$ cat src/rtl/sb_pkg.sv
`default_nettype none
// ============================================================================
//  Package   : sb_pkg
//  Purpose   : Shared store-buffer definitions: slot field positions, tag
//              field positions and the store commit FSM state encodings.
//  Revision  : 1.0  initial release
// ============================================================================
package sb_pkg;

  // Store buffer slot layout (one slot = SB_SLOT_WIDTH bits)
  localparam int SB_VALID_POS    = 0;    // VALID_ENTRY
  localparam int SB_SPEC_POS     = 1;    // SPECULATIVE
  localparam int SB_ADDR_TAG_POS = 2;    // ADDR_TAG: address slot still holds a tag
  localparam int SB_DATA_TAG_POS = 3;    // DATA_TAG: data slot still holds a tag
  localparam int SB_IMM_POS      = 4;    // immediate-form store
  localparam int SB_ADDR_LSB     = 5;    // ADDR_SLOT
  localparam int SB_ADDR_MSB     = 68;
  localparam int SB_DATA_LSB     = 69;   // DATA_SLOT
  localparam int SB_DATA_MSB     = 132;
  localparam int SB_SLOT_WIDTH   = 133;

  // Tag field inside an unresolved ADDR_SLOT / DATA_SLOT
  localparam int TAG_LSB   = 0;
  localparam int TAG_MSB   = 5;
  localparam int TAG_WIDTH = TAG_MSB - TAG_LSB + 1;

  // Store commit FSM encodings
  localparam logic [2:0] SC_IDLE     = 3'd0;
  localparam logic [2:0] SC_ISSUE    = 3'd1;
  localparam logic [2:0] SC_WAIT_ACK = 3'd2;
  localparam logic [2:0] SC_RETIRE   = 3'd3;
  localparam logic [2:0] SC_SETTLE   = 3'd4;

  typedef enum logic [2:0] {
    ST_IDLE     = SC_IDLE,
    ST_ISSUE    = SC_ISSUE,
    ST_WAIT_ACK = SC_WAIT_ACK,
    ST_RETIRE   = SC_RETIRE,
    ST_SETTLE   = SC_SETTLE
  } sc_state_e;

endpackage : sb_pkg
`default_nettype wire

$ cat src/rtl/store_commit_unit.sv
`default_nettype none
// ============================================================================
//  Module    : store_commit_unit
//  Purpose   : Drain side of the store buffer. Waits for slot 0 to be valid,
//              resolved and non-speculative, writes it to data RAM through a
//              req/ready handshake, then presents the committed addr/data
//              pair for exactly one cycle so the buffer drops that entry.
//              One store in flight at a time.
//  Ports     :
//    clk, reset                       clock, synchronous active-high reset
//    sb_head_*                        slot 0 fields from the store buffer
//    prediction_failed                branch squash (blocks speculative head)
//    mem_wr_req/mem_addr/mem_wdata    RAM write request and payload
//    mem_ready                        RAM accepts write when mem_wr_req=1
//    store_addr/data_active           committed pair (all-ones when idle)
//    commit_pulse                     one-cycle strobe for a real commit
//    commit_busy                      high while a store is being committed
//    timeout_err                      sticky RAM acknowledge timeout
//    commit_count                     committed stores, wraps
//  Revision  : 1.0  initial release
// ============================================================================
module store_commit_unit
  import sb_pkg::*;
#(
  parameter int ADDR_WIDTH = 15,
  parameter int DATA_WIDTH = 32,
  parameter int MAX_WAIT   = 64,
  parameter int CNT_WIDTH  = 16
) (
  input  logic                  clk,
  input  logic                  reset,
  input  logic                  sb_head_valid,
  input  logic                  sb_head_speculative,
  input  logic                  sb_head_addr_tag,
  input  logic                  sb_head_data_tag,
  input  logic [63:0]           sb_head_addr,
  input  logic [63:0]           sb_head_data,
  input  logic                  prediction_failed,
  output logic                  mem_wr_req,
  output logic [ADDR_WIDTH-1:0] mem_addr,
  output logic [DATA_WIDTH-1:0] mem_wdata,
  input  logic                  mem_ready,
  output logic [ADDR_WIDTH-1:0] store_addr_active,
  output logic [DATA_WIDTH-1:0] store_data_active,
  output logic                  commit_pulse,
  output logic                  commit_busy,
  output logic                  timeout_err,
  output logic [CNT_WIDTH-1:0]  commit_count
);

  localparam int WAIT_W = (MAX_WAIT > 1) ? $clog2(MAX_WAIT) : 1;
  localparam logic [WAIT_W-1:0] WAIT_LAST = WAIT_W'(MAX_WAIT - 1);

  sc_state_e state, state_nxt;

  logic                  head_ready;
  logic                  latch_en;
  logic                  accept;
  logic [ADDR_WIDTH-1:0] hold_addr;
  logic [DATA_WIDTH-1:0] hold_data;
  logic [WAIT_W-1:0]     wait_cnt;
  logic                  timeout_q;
  logic [CNT_WIDTH-1:0]  count_q;

  // Upper slot bits are never used once the entry is resolved.
  logic unused_hi;
  assign unused_hi = ^{sb_head_addr[63:ADDR_WIDTH], sb_head_data[63:DATA_WIDTH]};

  assign head_ready = sb_head_valid & ~sb_head_addr_tag & ~sb_head_data_tag
                    & ~sb_head_speculative & ~prediction_failed;

  // --------------------------------------------------------------------------
  // FSM state register
  // --------------------------------------------------------------------------
  always_ff @(posedge clk) begin
    if (reset) begin
      state <= ST_IDLE;
    end else begin
      state <= state_nxt;
    end
  end

  // --------------------------------------------------------------------------
  // FSM next state. mem_ready only matters while a request is outstanding
  // (ISSUE / WAIT_ACK); elsewhere it is ignored.
  // --------------------------------------------------------------------------
  always_comb begin
    state_nxt = state;
    latch_en  = 1'b0;
    accept    = 1'b0;
    unique case (state)
      ST_IDLE: begin
        if (head_ready) begin
          latch_en  = 1'b1;
          state_nxt = ST_ISSUE;
        end
      end
      ST_ISSUE: begin
        if (mem_ready) begin
          accept    = 1'b1;
          state_nxt = ST_RETIRE;
        end else begin
          state_nxt = ST_WAIT_ACK;
        end
      end
      ST_WAIT_ACK: begin
        if (mem_ready) begin
          accept    = 1'b1;
          state_nxt = ST_RETIRE;
        end
      end
      ST_RETIRE: state_nxt = ST_SETTLE;
      // Dead cycle: lets the buffer shift land before slot 0 is sampled again.
      ST_SETTLE: state_nxt = ST_IDLE;
      default:   state_nxt = ST_IDLE;
    endcase
  end

  // --------------------------------------------------------------------------
  // Datapath: holding registers, wait counter, timeout flag, commit counter.
  // Holding registers load only in IDLE, so any later change of the head
  // (squash, shift) cannot disturb the write in flight.
  // --------------------------------------------------------------------------
  always_ff @(posedge clk) begin
    if (reset) begin
      hold_addr <= '0;
      hold_data <= '0;
      wait_cnt  <= '0;
      timeout_q <= 1'b0;
      count_q   <= '0;
    end else begin
      if (latch_en) begin
        hold_addr <= sb_head_addr[ADDR_WIDTH-1:0];
        hold_data <= sb_head_data[DATA_WIDTH-1:0];
      end

      // Counter saturates at its last value so the flag cannot re-trigger.
      if (state == ST_ISSUE) begin
        wait_cnt <= '0;
      end else if (state == ST_WAIT_ACK && wait_cnt != WAIT_LAST) begin
        wait_cnt <= wait_cnt + WAIT_W'(1);
      end

      if (state == ST_WAIT_ACK && wait_cnt == WAIT_LAST) begin
        timeout_q <= 1'b1;
      end

      // Counted on acceptance so the new total is visible with commit_pulse.
      if (accept) begin
        count_q <= count_q + CNT_WIDTH'(1);
      end
    end
  end

  // --------------------------------------------------------------------------
  // Outputs, decoded from registered state only.
  // --------------------------------------------------------------------------
  assign mem_wr_req        = (state == ST_ISSUE) || (state == ST_WAIT_ACK);
  assign mem_addr          = hold_addr;
  assign mem_wdata         = hold_data;
  assign commit_pulse      = (state == ST_RETIRE);
  assign commit_busy       = (state != ST_IDLE);
  // All-ones is reserved and never a committed pair, so the buffer can
  // compare every cycle without a qualifier.
  assign store_addr_active = (state == ST_RETIRE) ? hold_addr : '1;
  assign store_data_active = (state == ST_RETIRE) ? hold_data : '1;
  assign timeout_err       = timeout_q;
  assign commit_count      = count_q;

endmodule : store_commit_unit
`default_nettype wire

$ cat config.mk
export PLATFORM = ihp-sg13g2
export DESIGN_NAME = store_commit_unit
export DESIGN_NICKNAME = d
export VERILOG_FILES = /design/src/rtl/sb_pkg.sv /design/src/rtl/store_commit_unit.sv
export SDC_FILE = /design/constraint.sdc
export NUM_CORES = 1
export LEC_CHECK = 0
export ABC_AREA = 1
export BUFFER_PORTS_ARGS = -buffer_cell sg13g2_buf_2
export CORE_MARGIN = 18
export CORE_UTILIZATION = 23
export CTS_BUF_LIST = sg13g2_buf_8
export CTS_CLUSTER_DIAMETER = 150
export DETAILED_ROUTE_END_ITERATION = 8
export GPL_TIMING_DRIVEN = 0
export HOLD_SLACK_MARGIN = 0.15
export PLACE_DENSITY = 0.57
export SLEW_MARGIN = 25
export SYNTH_ARGS = -nofsm -noshare
export SYNTH_HDL_FRONTEND = slang
export SYNTH_SLANG_ARGS = --single-unit
$ cat constraint.sdc
create_clock -name clk -period 2.62 [get_ports clk]
set_input_delay 0.524 -clock clk [delete_from_list [all_inputs] [get_ports clk]]
set_output_delay 0.524 -clock clk [all_outputs]
set_load 0.02 [all_outputs]
==> results of run 1 <==
## cells by family after synthesis
family / count (synthesis) / share of synthesized area
DFF: 73 / 0.582
buffers and inverters: 90 / 0.0865
other: 1 / 0.00118
and+or+nand+nor: 134 / 0.180
AOI/OAI and AO/OA: 102 / 0.151
## how the worst min path moves through the flow
stage | to | startpoint | slack (ns) | cells past startpoint
after floorplan | wait_cnt[2] | wait_cnt[2] | 0.28 | 2
after global placement | timeout_err | timeout_err | 0.29 | 2
after CTS | timeout_err | timeout_err | 0.29 | 2
after detailed placement | timeout_err | timeout_err | 0.28 | 2
after global routing | timeout_err | timeout_err | 0.31 | 2
final | timeout_err | timeout_err | 0.28 | 2
## cell type report
| type | count | area (µm²) |
|---|---|---|
| Fill cell | 1816 | 17700 |
| Clock inverter | 7 | 38.1 |
| Sequential cell | 73 | 3580 |
| Tie cell | 73 | 530 |
| Clock buffer | 17 | 401 |
| Timing Repair Buffer | 189 | 1670 |
| Inverter | 67 | 365 |
| Buffer | 23 | 167 |
| Multi-Input combinational cell | 236 | 2030 |
## metrics by stage
step,util,worst slack [ns],std cells,cell area (µm²)
4_1_cts,0.331,0.631,685,8780
5_1_grt,0.331,0.508,685,8780
3_5_place_dp,0.315,0.448,661,8340
2_1_floorplan,-,1.15,472,6670
6_report,0.331,0.704,685,8780
3_3_place_gp,0.309,0.668,639,8180
## sequential cells by signal, indices dropped and copies added (netlist names)
name	count
mem_wdata	32
commit_count	16
mem_addr	15
wait_cnt	6
state	3
timeout_err	1
## worst min-delay path, delay by kind of cell (launching register included)
family | cells | cell delay, ns
AOI/OAI and AO/OA | 1 | 0.05
and+or+nand+nor | 1 | 0.03
DFF | 1 | 0.18
## metal layers
metal,vias to the layer above,GRT usage
Metal1,1824,-
Metal2,1418,0.134
Metal3,14,0.101
Metal4,0,0
Metal5,-,0
## Yosys cell counts
cell / instances
inv_1: 67
nand2b_1: 3
nor4_1: 2
and3_1: 1
o21ai_1: 49
nand2_1: 61
nor2_1: 25
tiehi: 1
and2_1: 1
nand2_2: 4
nor2b_2: 2
nand4_1: 3
nand3_1: 3
buf_1: 23
nor3_1: 19
nor2b_1: 5
nor3_2: 2
nor2_2: 3
a21oi_1: 53
dfrbpq_1: 73
## power groups by stage
stage,clock network [mW],logic (mW),registers (mW)
after global placement,0,0.184,1.57
final,0.795,0.188,1.56
after global routing,0.877,0.212,1.56
after floorplan,0,0.0891,1.58
after CTS,0.824,0.192,1.56
after detailed placement,0,0.191,1.57
==> qor.csv, run 1 <==
stage,metric,value,unit
outcome,outcome,"complete, but fails checks",
outcome,failing checks,fanout limit,
cts,post-cts sizing count,0,
timing,Slew Limit Fails,0,
worst_setup_path,Crit Path Category,reg -> out,
grt,All-Layer GR Usage,0.0578,
route,Wirelength per Cell,24.9,µm
pwr,sw frac,0.174,
worst_setup_path,CP Capture Type,output port,
route,wire length on Metal4,154,µm
grt,first-pass GRT wire length,24.7,mm
cells_and_area,share of layout cells above drive strength 1,0.285,
pwr,Pwr Total,2.54,mW
grt,"Remaining Overflow, GRT",0,
route,vias per std cell,4.75,
timing,RSZ-0062 raised after global routing,no,
grt,pin count of the biggest net entering global routing,17,
worst_hold_path,Hold/Removal Path Class,reg -> reg,
place,HPWL Detailed,14.2,mm
timing,final setup vio count,0,
grt,antenna violations before repair,0,
worst_setup_path,startpoint class of the critical path,register,
synth,post-synth top area share,0.582,
synth,Gate Count Post-Synth,400,
worst_setup_path,Stages on worst setup path,7,
timing,hold slack,0.285,ns
pwr,leakage power,1140,nW
timing,Hold Fails Final Rpt,0,
timing,Rel. slew slack,0.886,
synth,synth warn,1,
worst_setup_path,Critical Path AT,1.39,ns
worst_setup_path,critical path buffer and inverter count,5,
route,First-pass DRT Iterations,4,
grt,vias in the first global route,3505,
route,Final Routed Wirelength,17.0,mm
worst_setup_path,Critical Path End,store_data_active[17],
timing,clock skew,0.00255,ns
pwr,Reg power frac,0.613,
timing,Worst Tran Pin Value,0.286,ns
worst_setup_path,Worst path max stage delay,0.21,ns
cts,post-CTS setup buffers,0,
worst_setup_path,Top delay family on crit path,buffers and inverters,
route,DR top layer,Metal4,
cts,Clock Latency Late Sink,0.23,ns
floorplan,Chip Width,199,µm
cts,TritonCTS clock tree,done,
floorplan,Rows,43,
worst_setup_path,Critical Path RT,2.10,ns
cts,clock tree sinks,73,
timing,Fmax,522,MHz
timing,Tmin final,1.92,ns
worst_setup_path,"Cell Chain, Critical Path",inv_1 > nor3_1 > buf_1 > buf_1 > buf_1 > nand2_1 > buf_2,
synth,sequential-to-total area share from yosys stat,0.582,
cells_and_area,Layout area overhead,42.9,%
synth,leading post-synthesis cells by cell area,"dfrbpq_1, a21oi_1, o21ai_1",
worst_setup_path,CP max-delay cell,dfrbpq_1,
synth,Seq cells post-synth,73,
cells_and_area,"commonest cells after routing, fill and taps aside","buf_2, inv_1, dfrbpq_1, tiehi, nand2_1",
cts,TritonCTS Buffers,17,
worst_setup_path,"Top cell by count, worst path",buf_1,
pwr,VDD IR max,0.00310,V
cells_and_area,fin nets,816,
cts,Root Driver,buf_8,
synth,library cells used by synthesis,20,
route,Metal3 Wirelength,8.10,mm
timing,setup_tns,0,ns
pwr,pwr dens,289,nW/µm²
pwr,sw power,0.442,mW
place,global placement routability congestion,0.561,
floorplan,Tapcells,0,
place,Port Buffers,167,
route,routed via count,3256,
worst_setup_path,R2R setup slack,1.05,ns
cts,clk buf depth,2,
timing,pins over their fanout limit,1,
pwr,clock share of power,0.313,
synth,top cell type by total area after synthesis,dfrbpq_1,
timing,Final Cycle Share,0.731,
worst_setup_path,Critical R2R Capture,commit_count[15],
worst_setup_path,reg2reg path depth,10,
route,Remaining DRCs,0,
floorplan,Die Area,39800,µm²
floorplan,Core ar.,26500,µm²
floorplan,Initial Util,0.232,
pwr,P_int,2.10,mW
synth,Synth Cell Area,6150,µm²
route,ANT nets after route,0,
cells_and_area,"leading cell type in the layout, fill and taps excluded",buf_2,
floorplan,Die Ht,199,µm
cells_and_area,ANT cells,0,
route,DR iter-0 viols,122,
job,MaxCap Viol Count,0,
cts,H-tree levels,4,
worst_setup_path,Setup crit start,state[0],
cts,hold-fix buffers at CTS,0,
worst_setup_path,CP Max Fanout,8,
worst_setup_path,reg-to-reg startpoint,state[2],
cts,"Reg clk slew, reported paths",0.03,ns
synth,Avg Inst Size Synth,15.4,µm²
pwr,Comb pwr share,0.074,
floorplan,num ports,250,
route,DRT Metal2 WL,8.78,mm
No activity file was read; power rests on OpenSTA's default activity.
==> run 2: changes to the inputs <==
--- a/config.mk
+++ b/config.mk
@@ -5,7 +5,7 @@
 export SDC_FILE = /design/constraint.sdc
 export NUM_CORES = 1
 export LEC_CHECK = 0
-export ABC_AREA = 1
+export ABC_AREA = 0
 export BUFFER_PORTS_ARGS = -buffer_cell sg13g2_buf_2
 export CORE_MARGIN = 18
 export CORE_UTILIZATION = 23
@@ -14,7 +14,7 @@
 export DETAILED_ROUTE_END_ITERATION = 8
 export GPL_TIMING_DRIVEN = 0
 export HOLD_SLACK_MARGIN = 0.15
-export PLACE_DENSITY = 0.57
+export PLACE_DENSITY = 0.56
 export SLEW_MARGIN = 25
 export SYNTH_ARGS = -nofsm -noshare
 export SYNTH_HDL_FRONTEND = slang
==> constraint.sdc (replaced) <==
create_clock -name clk -period 1.9 [get_ports clk]
set_input_delay 0.38 -clock clk [delete_from_list [all_inputs] [get_ports clk]]
set_output_delay 0.38 -clock clk [all_outputs]
set_load 0.02 [all_outputs]
==> run 2 against run 1 <==
Against the previous run:
- the flow still finishes with violations (fanout limit)
- critical endpoint is now store_data_active[18]
- wire length increased by 2.9%
- worst hold slack improved by 0.011 ns
- largest cell class unchanged
- cell count up 1.8%
- critical path depth increased by 2
- highest routed layer unchanged
==> qor.csv, run 2 <==
stage,metric,value,unit
synth,XOR/XNOR Fraction of Synth Area,0.0246,
route,wire length on Metal4,160,µm
place,Post-Place Cell Area,8710,µm²
place,global placement routability congestion,0.550,
grt,first-pass GRT wire length,25.9,mm
synth,largest family of logic cells by synthesized area,simple AND/OR/NAND/NOR gates,
timing,Hold Fails Final Rpt,0,
route,Wirelength per Cell,25.2,µm
cells_and_area,fin nets,828,
outcome,outcome,"complete, but fails checks",
route,routed via count,3432,
cells_and_area,"commonest cells after routing, fill and taps aside","buf_2, nand2_1, tiehi",
synth,simple-gate share of the synthesized area,0.286,
grt,antenna violations before repair,0,
route,Remaining DRCs,0,
worst_hold_path,Hold/Removal Path Class,reg -> reg,
cts,Root Driver,buf_8,
timing,Final Cycle Share,0.927,
synth,Seq cells post-synth,73,
synth,complex-gate fraction of the synthesized area,0.0948,
pwr,leakage power,1200,nW
cells_and_area,Layout area overhead,41.6,%
cells_and_area,"leading cell type in the layout, fill and taps excluded",buf_2,
route,ANT nets after route,0,
timing,RSZ-0062 raised after global routing,no,
worst_setup_path,startpoint class of the critical path,register,
route,Final Routed Wirelength,17.5,mm
synth,"count leader, synth",nand2_1,
place,HPWL Detailed,14.5,mm
cells_and_area,Largest register FFs,32,
outcome,failing checks,fanout limit,
worst_setup_path,CP Capture Type,output port,
synth,post-synthesis mux area share,0.00559,
grt,pin count of the biggest net entering global routing,17,
timing,final worst slack,0.139,ns
floorplan,Rows,44,
pwr,VDD IR max,0.00525,V
cts,post-CTS setup buffers,0,
synth,post-synth top area share,0.551,
timing,setup_tns,0,ns
place,# placed instances,673,
synth,library cells used by synthesis,26,
synth,synth warn,1,
synth,sequential-to-total area share from yosys stat,0.551,
route,First-pass DRT Iterations,4,
timing,Slew Limit Fails,0,
synth,Synth Cell Area,6490,µm²
floorplan,Initial Util,0.233,
cells_and_area,share of layout cells above drive strength 1,0.280,
pwr,sw frac,0.158,
cts,Clock Latency Late Sink,0.23,ns
floorplan,Die Area,41600,µm²
floorplan,Chip Width,204,µm
timing,final setup vio count,0,
route,vias per std cell,4.92,
synth,ys flop type,dfrbpq_1,
synth,Post-synth top cells,"nand2_1, dfrbpq_1, a21oi_1, or2_1, buf_1",
synth,leading post-synthesis cells by cell area,"dfrbpq_1, nand2_1, a21oi_1",
job,MaxCap Viol Count,0,
worst_setup_path,CP Max Fanout,8,
pwr,Comb pwr share,0.042,
timing,Rel. slew slack,0.863,
cts,clk buf depth,2,
grt,All-Layer GR Usage,0.0576,
route,Metal3 Wirelength,8.07,mm
pwr,Reg power frac,0.630,
timing,Tmin final,1.76,ns
timing,clock skew,0.00544,ns
route,DR iter-0 viols,106,
cts,clock tree sinks,73,
place,Port Buffers,167,
cells_and_area,Post-Layout Inst Area,9180,µm²
pwr,sw power,0.527,mW
grt,"Remaining Overflow, GRT",0,
worst_setup_path,Critical Path AT,1.38,ns
cts,"Reg clk slew, reported paths",0.03,ns
cells_and_area,Layout Cells excl Fill,697,
synth,Gate Count Post-Synth,409,
worst_setup_path,Critical Path RT,1.52,ns
cells_and_area,ANT cells,0,
place,DP Worst Slack,0.0703,ns
pwr,P_int,2.82,mW
worst_setup_path,Crit Path Category,reg -> out,
cts,TritonCTS clock tree,done,
grt,vias in the first global route,3557,
synth,top cell type by total area after synthesis,dfrbpq_1,
cts,TritonCTS Buffers,17,
synth,Avg Inst Size Synth,15.9,µm²
cts,H-tree levels,4,
timing,Fmax,568,MHz
floorplan,Core ar.,27900,µm²
pwr,clock share of power,0.328,
cells_and_area,Fillers,1891,
timing,Worst Tran Pin Value,0.343,ns
pwr,pwr dens,364,nW/µm²
floorplan,num ports,250,
route,DRT Metal2 WL,9.30,mm
timing,pins over their fanout limit,1,
floorplan,Die Ht,204,µm
floorplan,Tapcells,0,
## run 2: cell types whose count changed after synthesis, moves of 4 or more
cell      change
inv_1        -58
nand2_1      +45
nand2_2       -4
nand3b_1      +6
nor2_1        -4
nor3_1       -11
nor4_1        +4
o21ai_1      -40
or2_1        +48
xnor2_1      +11
## run 2: final timing paths
kind                                   from               endpoint  depth (start not counted)  slack, ns
worst max-delay path               state[0]  store_data_active[18]                          9       0.14
worst min-delay path            wait_cnt[5]            wait_cnt[5]                          2       0.30
worst max register to register     state[0]           mem_wdata[3]                         10       0.28
worst min register to register  wait_cnt[5]            wait_cnt[5]                          2       0.30
## run 2: final cells by class
cell class                 instances  area [µm²]  share of cell area
sequential                        73        3580               0.390
multi-input combinational        300        2670               0.291
timing repair buffer             192        1710               0.186
tie                               73         530              0.0577
clock buffer                      17         401              0.0437
buffer                            26         209              0.0227
inverter                           9        49.0             0.00533
clock inverter                     7        38.1             0.00415
## run 2: kinds of logic after synthesis
family,after synthesis
AND/OR/NAND/NOR,220
flip-flops,73
AO/OA/AOI/OAI,67
buffers and inverters,35
XOR/XNOR,11
multiplexers,2
other,1
## run 2: layer usage
metal,track usage,vias up,part of all wire
Metal2,0.141,1519,0.53
Metal5,0,-,0
Metal4,0,0,0.0091
Metal1,-,1892,-
Metal3,0.0944,21,0.46
## run 2: through the flow
step	util	total power [mW]	hold WS [ns]
3_3_place_gp	0.306	2.26	0.284
6_report	0.330	3.35	0.296
2_1_floorplan	-	2.19	0.269
4_1_cts	0.329	3.38	0.295
3_5_place_dp	0.313	2.27	0.291
5_1_grt	0.330	3.47	0.274
## run 2: power by group through the flow
stage	clock (mW)	sequential (mW)	combinational, mW
detailed placement	0	2.13	0.138
floorplan	0	2.13	0.0575
CTS	1.13	2.11	0.139
finish	1.10	2.11	0.139
global route	1.20	2.11	0.156
global placement	0	2.13	0.130
## run 2: timing repair
action | CTS | global route
gates resized for setup | 5 | 5
endpoints found under the setup margin | 10 | 9
hold buffers | 0 | 0
endpoints found under the hold margin | 0 | 0
## run 2: worst max-delay path, cell delays in order (launching register included)
cell and delay [ns]:
dfrbpq_1 0.19, buf_2 0.09, buf_2 0.12, nand2_2 0.12
buf_8 0.11, buf_4 0.09, buf_1 0.10, buf_2 0.12
or2_1 0.12, buf_2 0.10
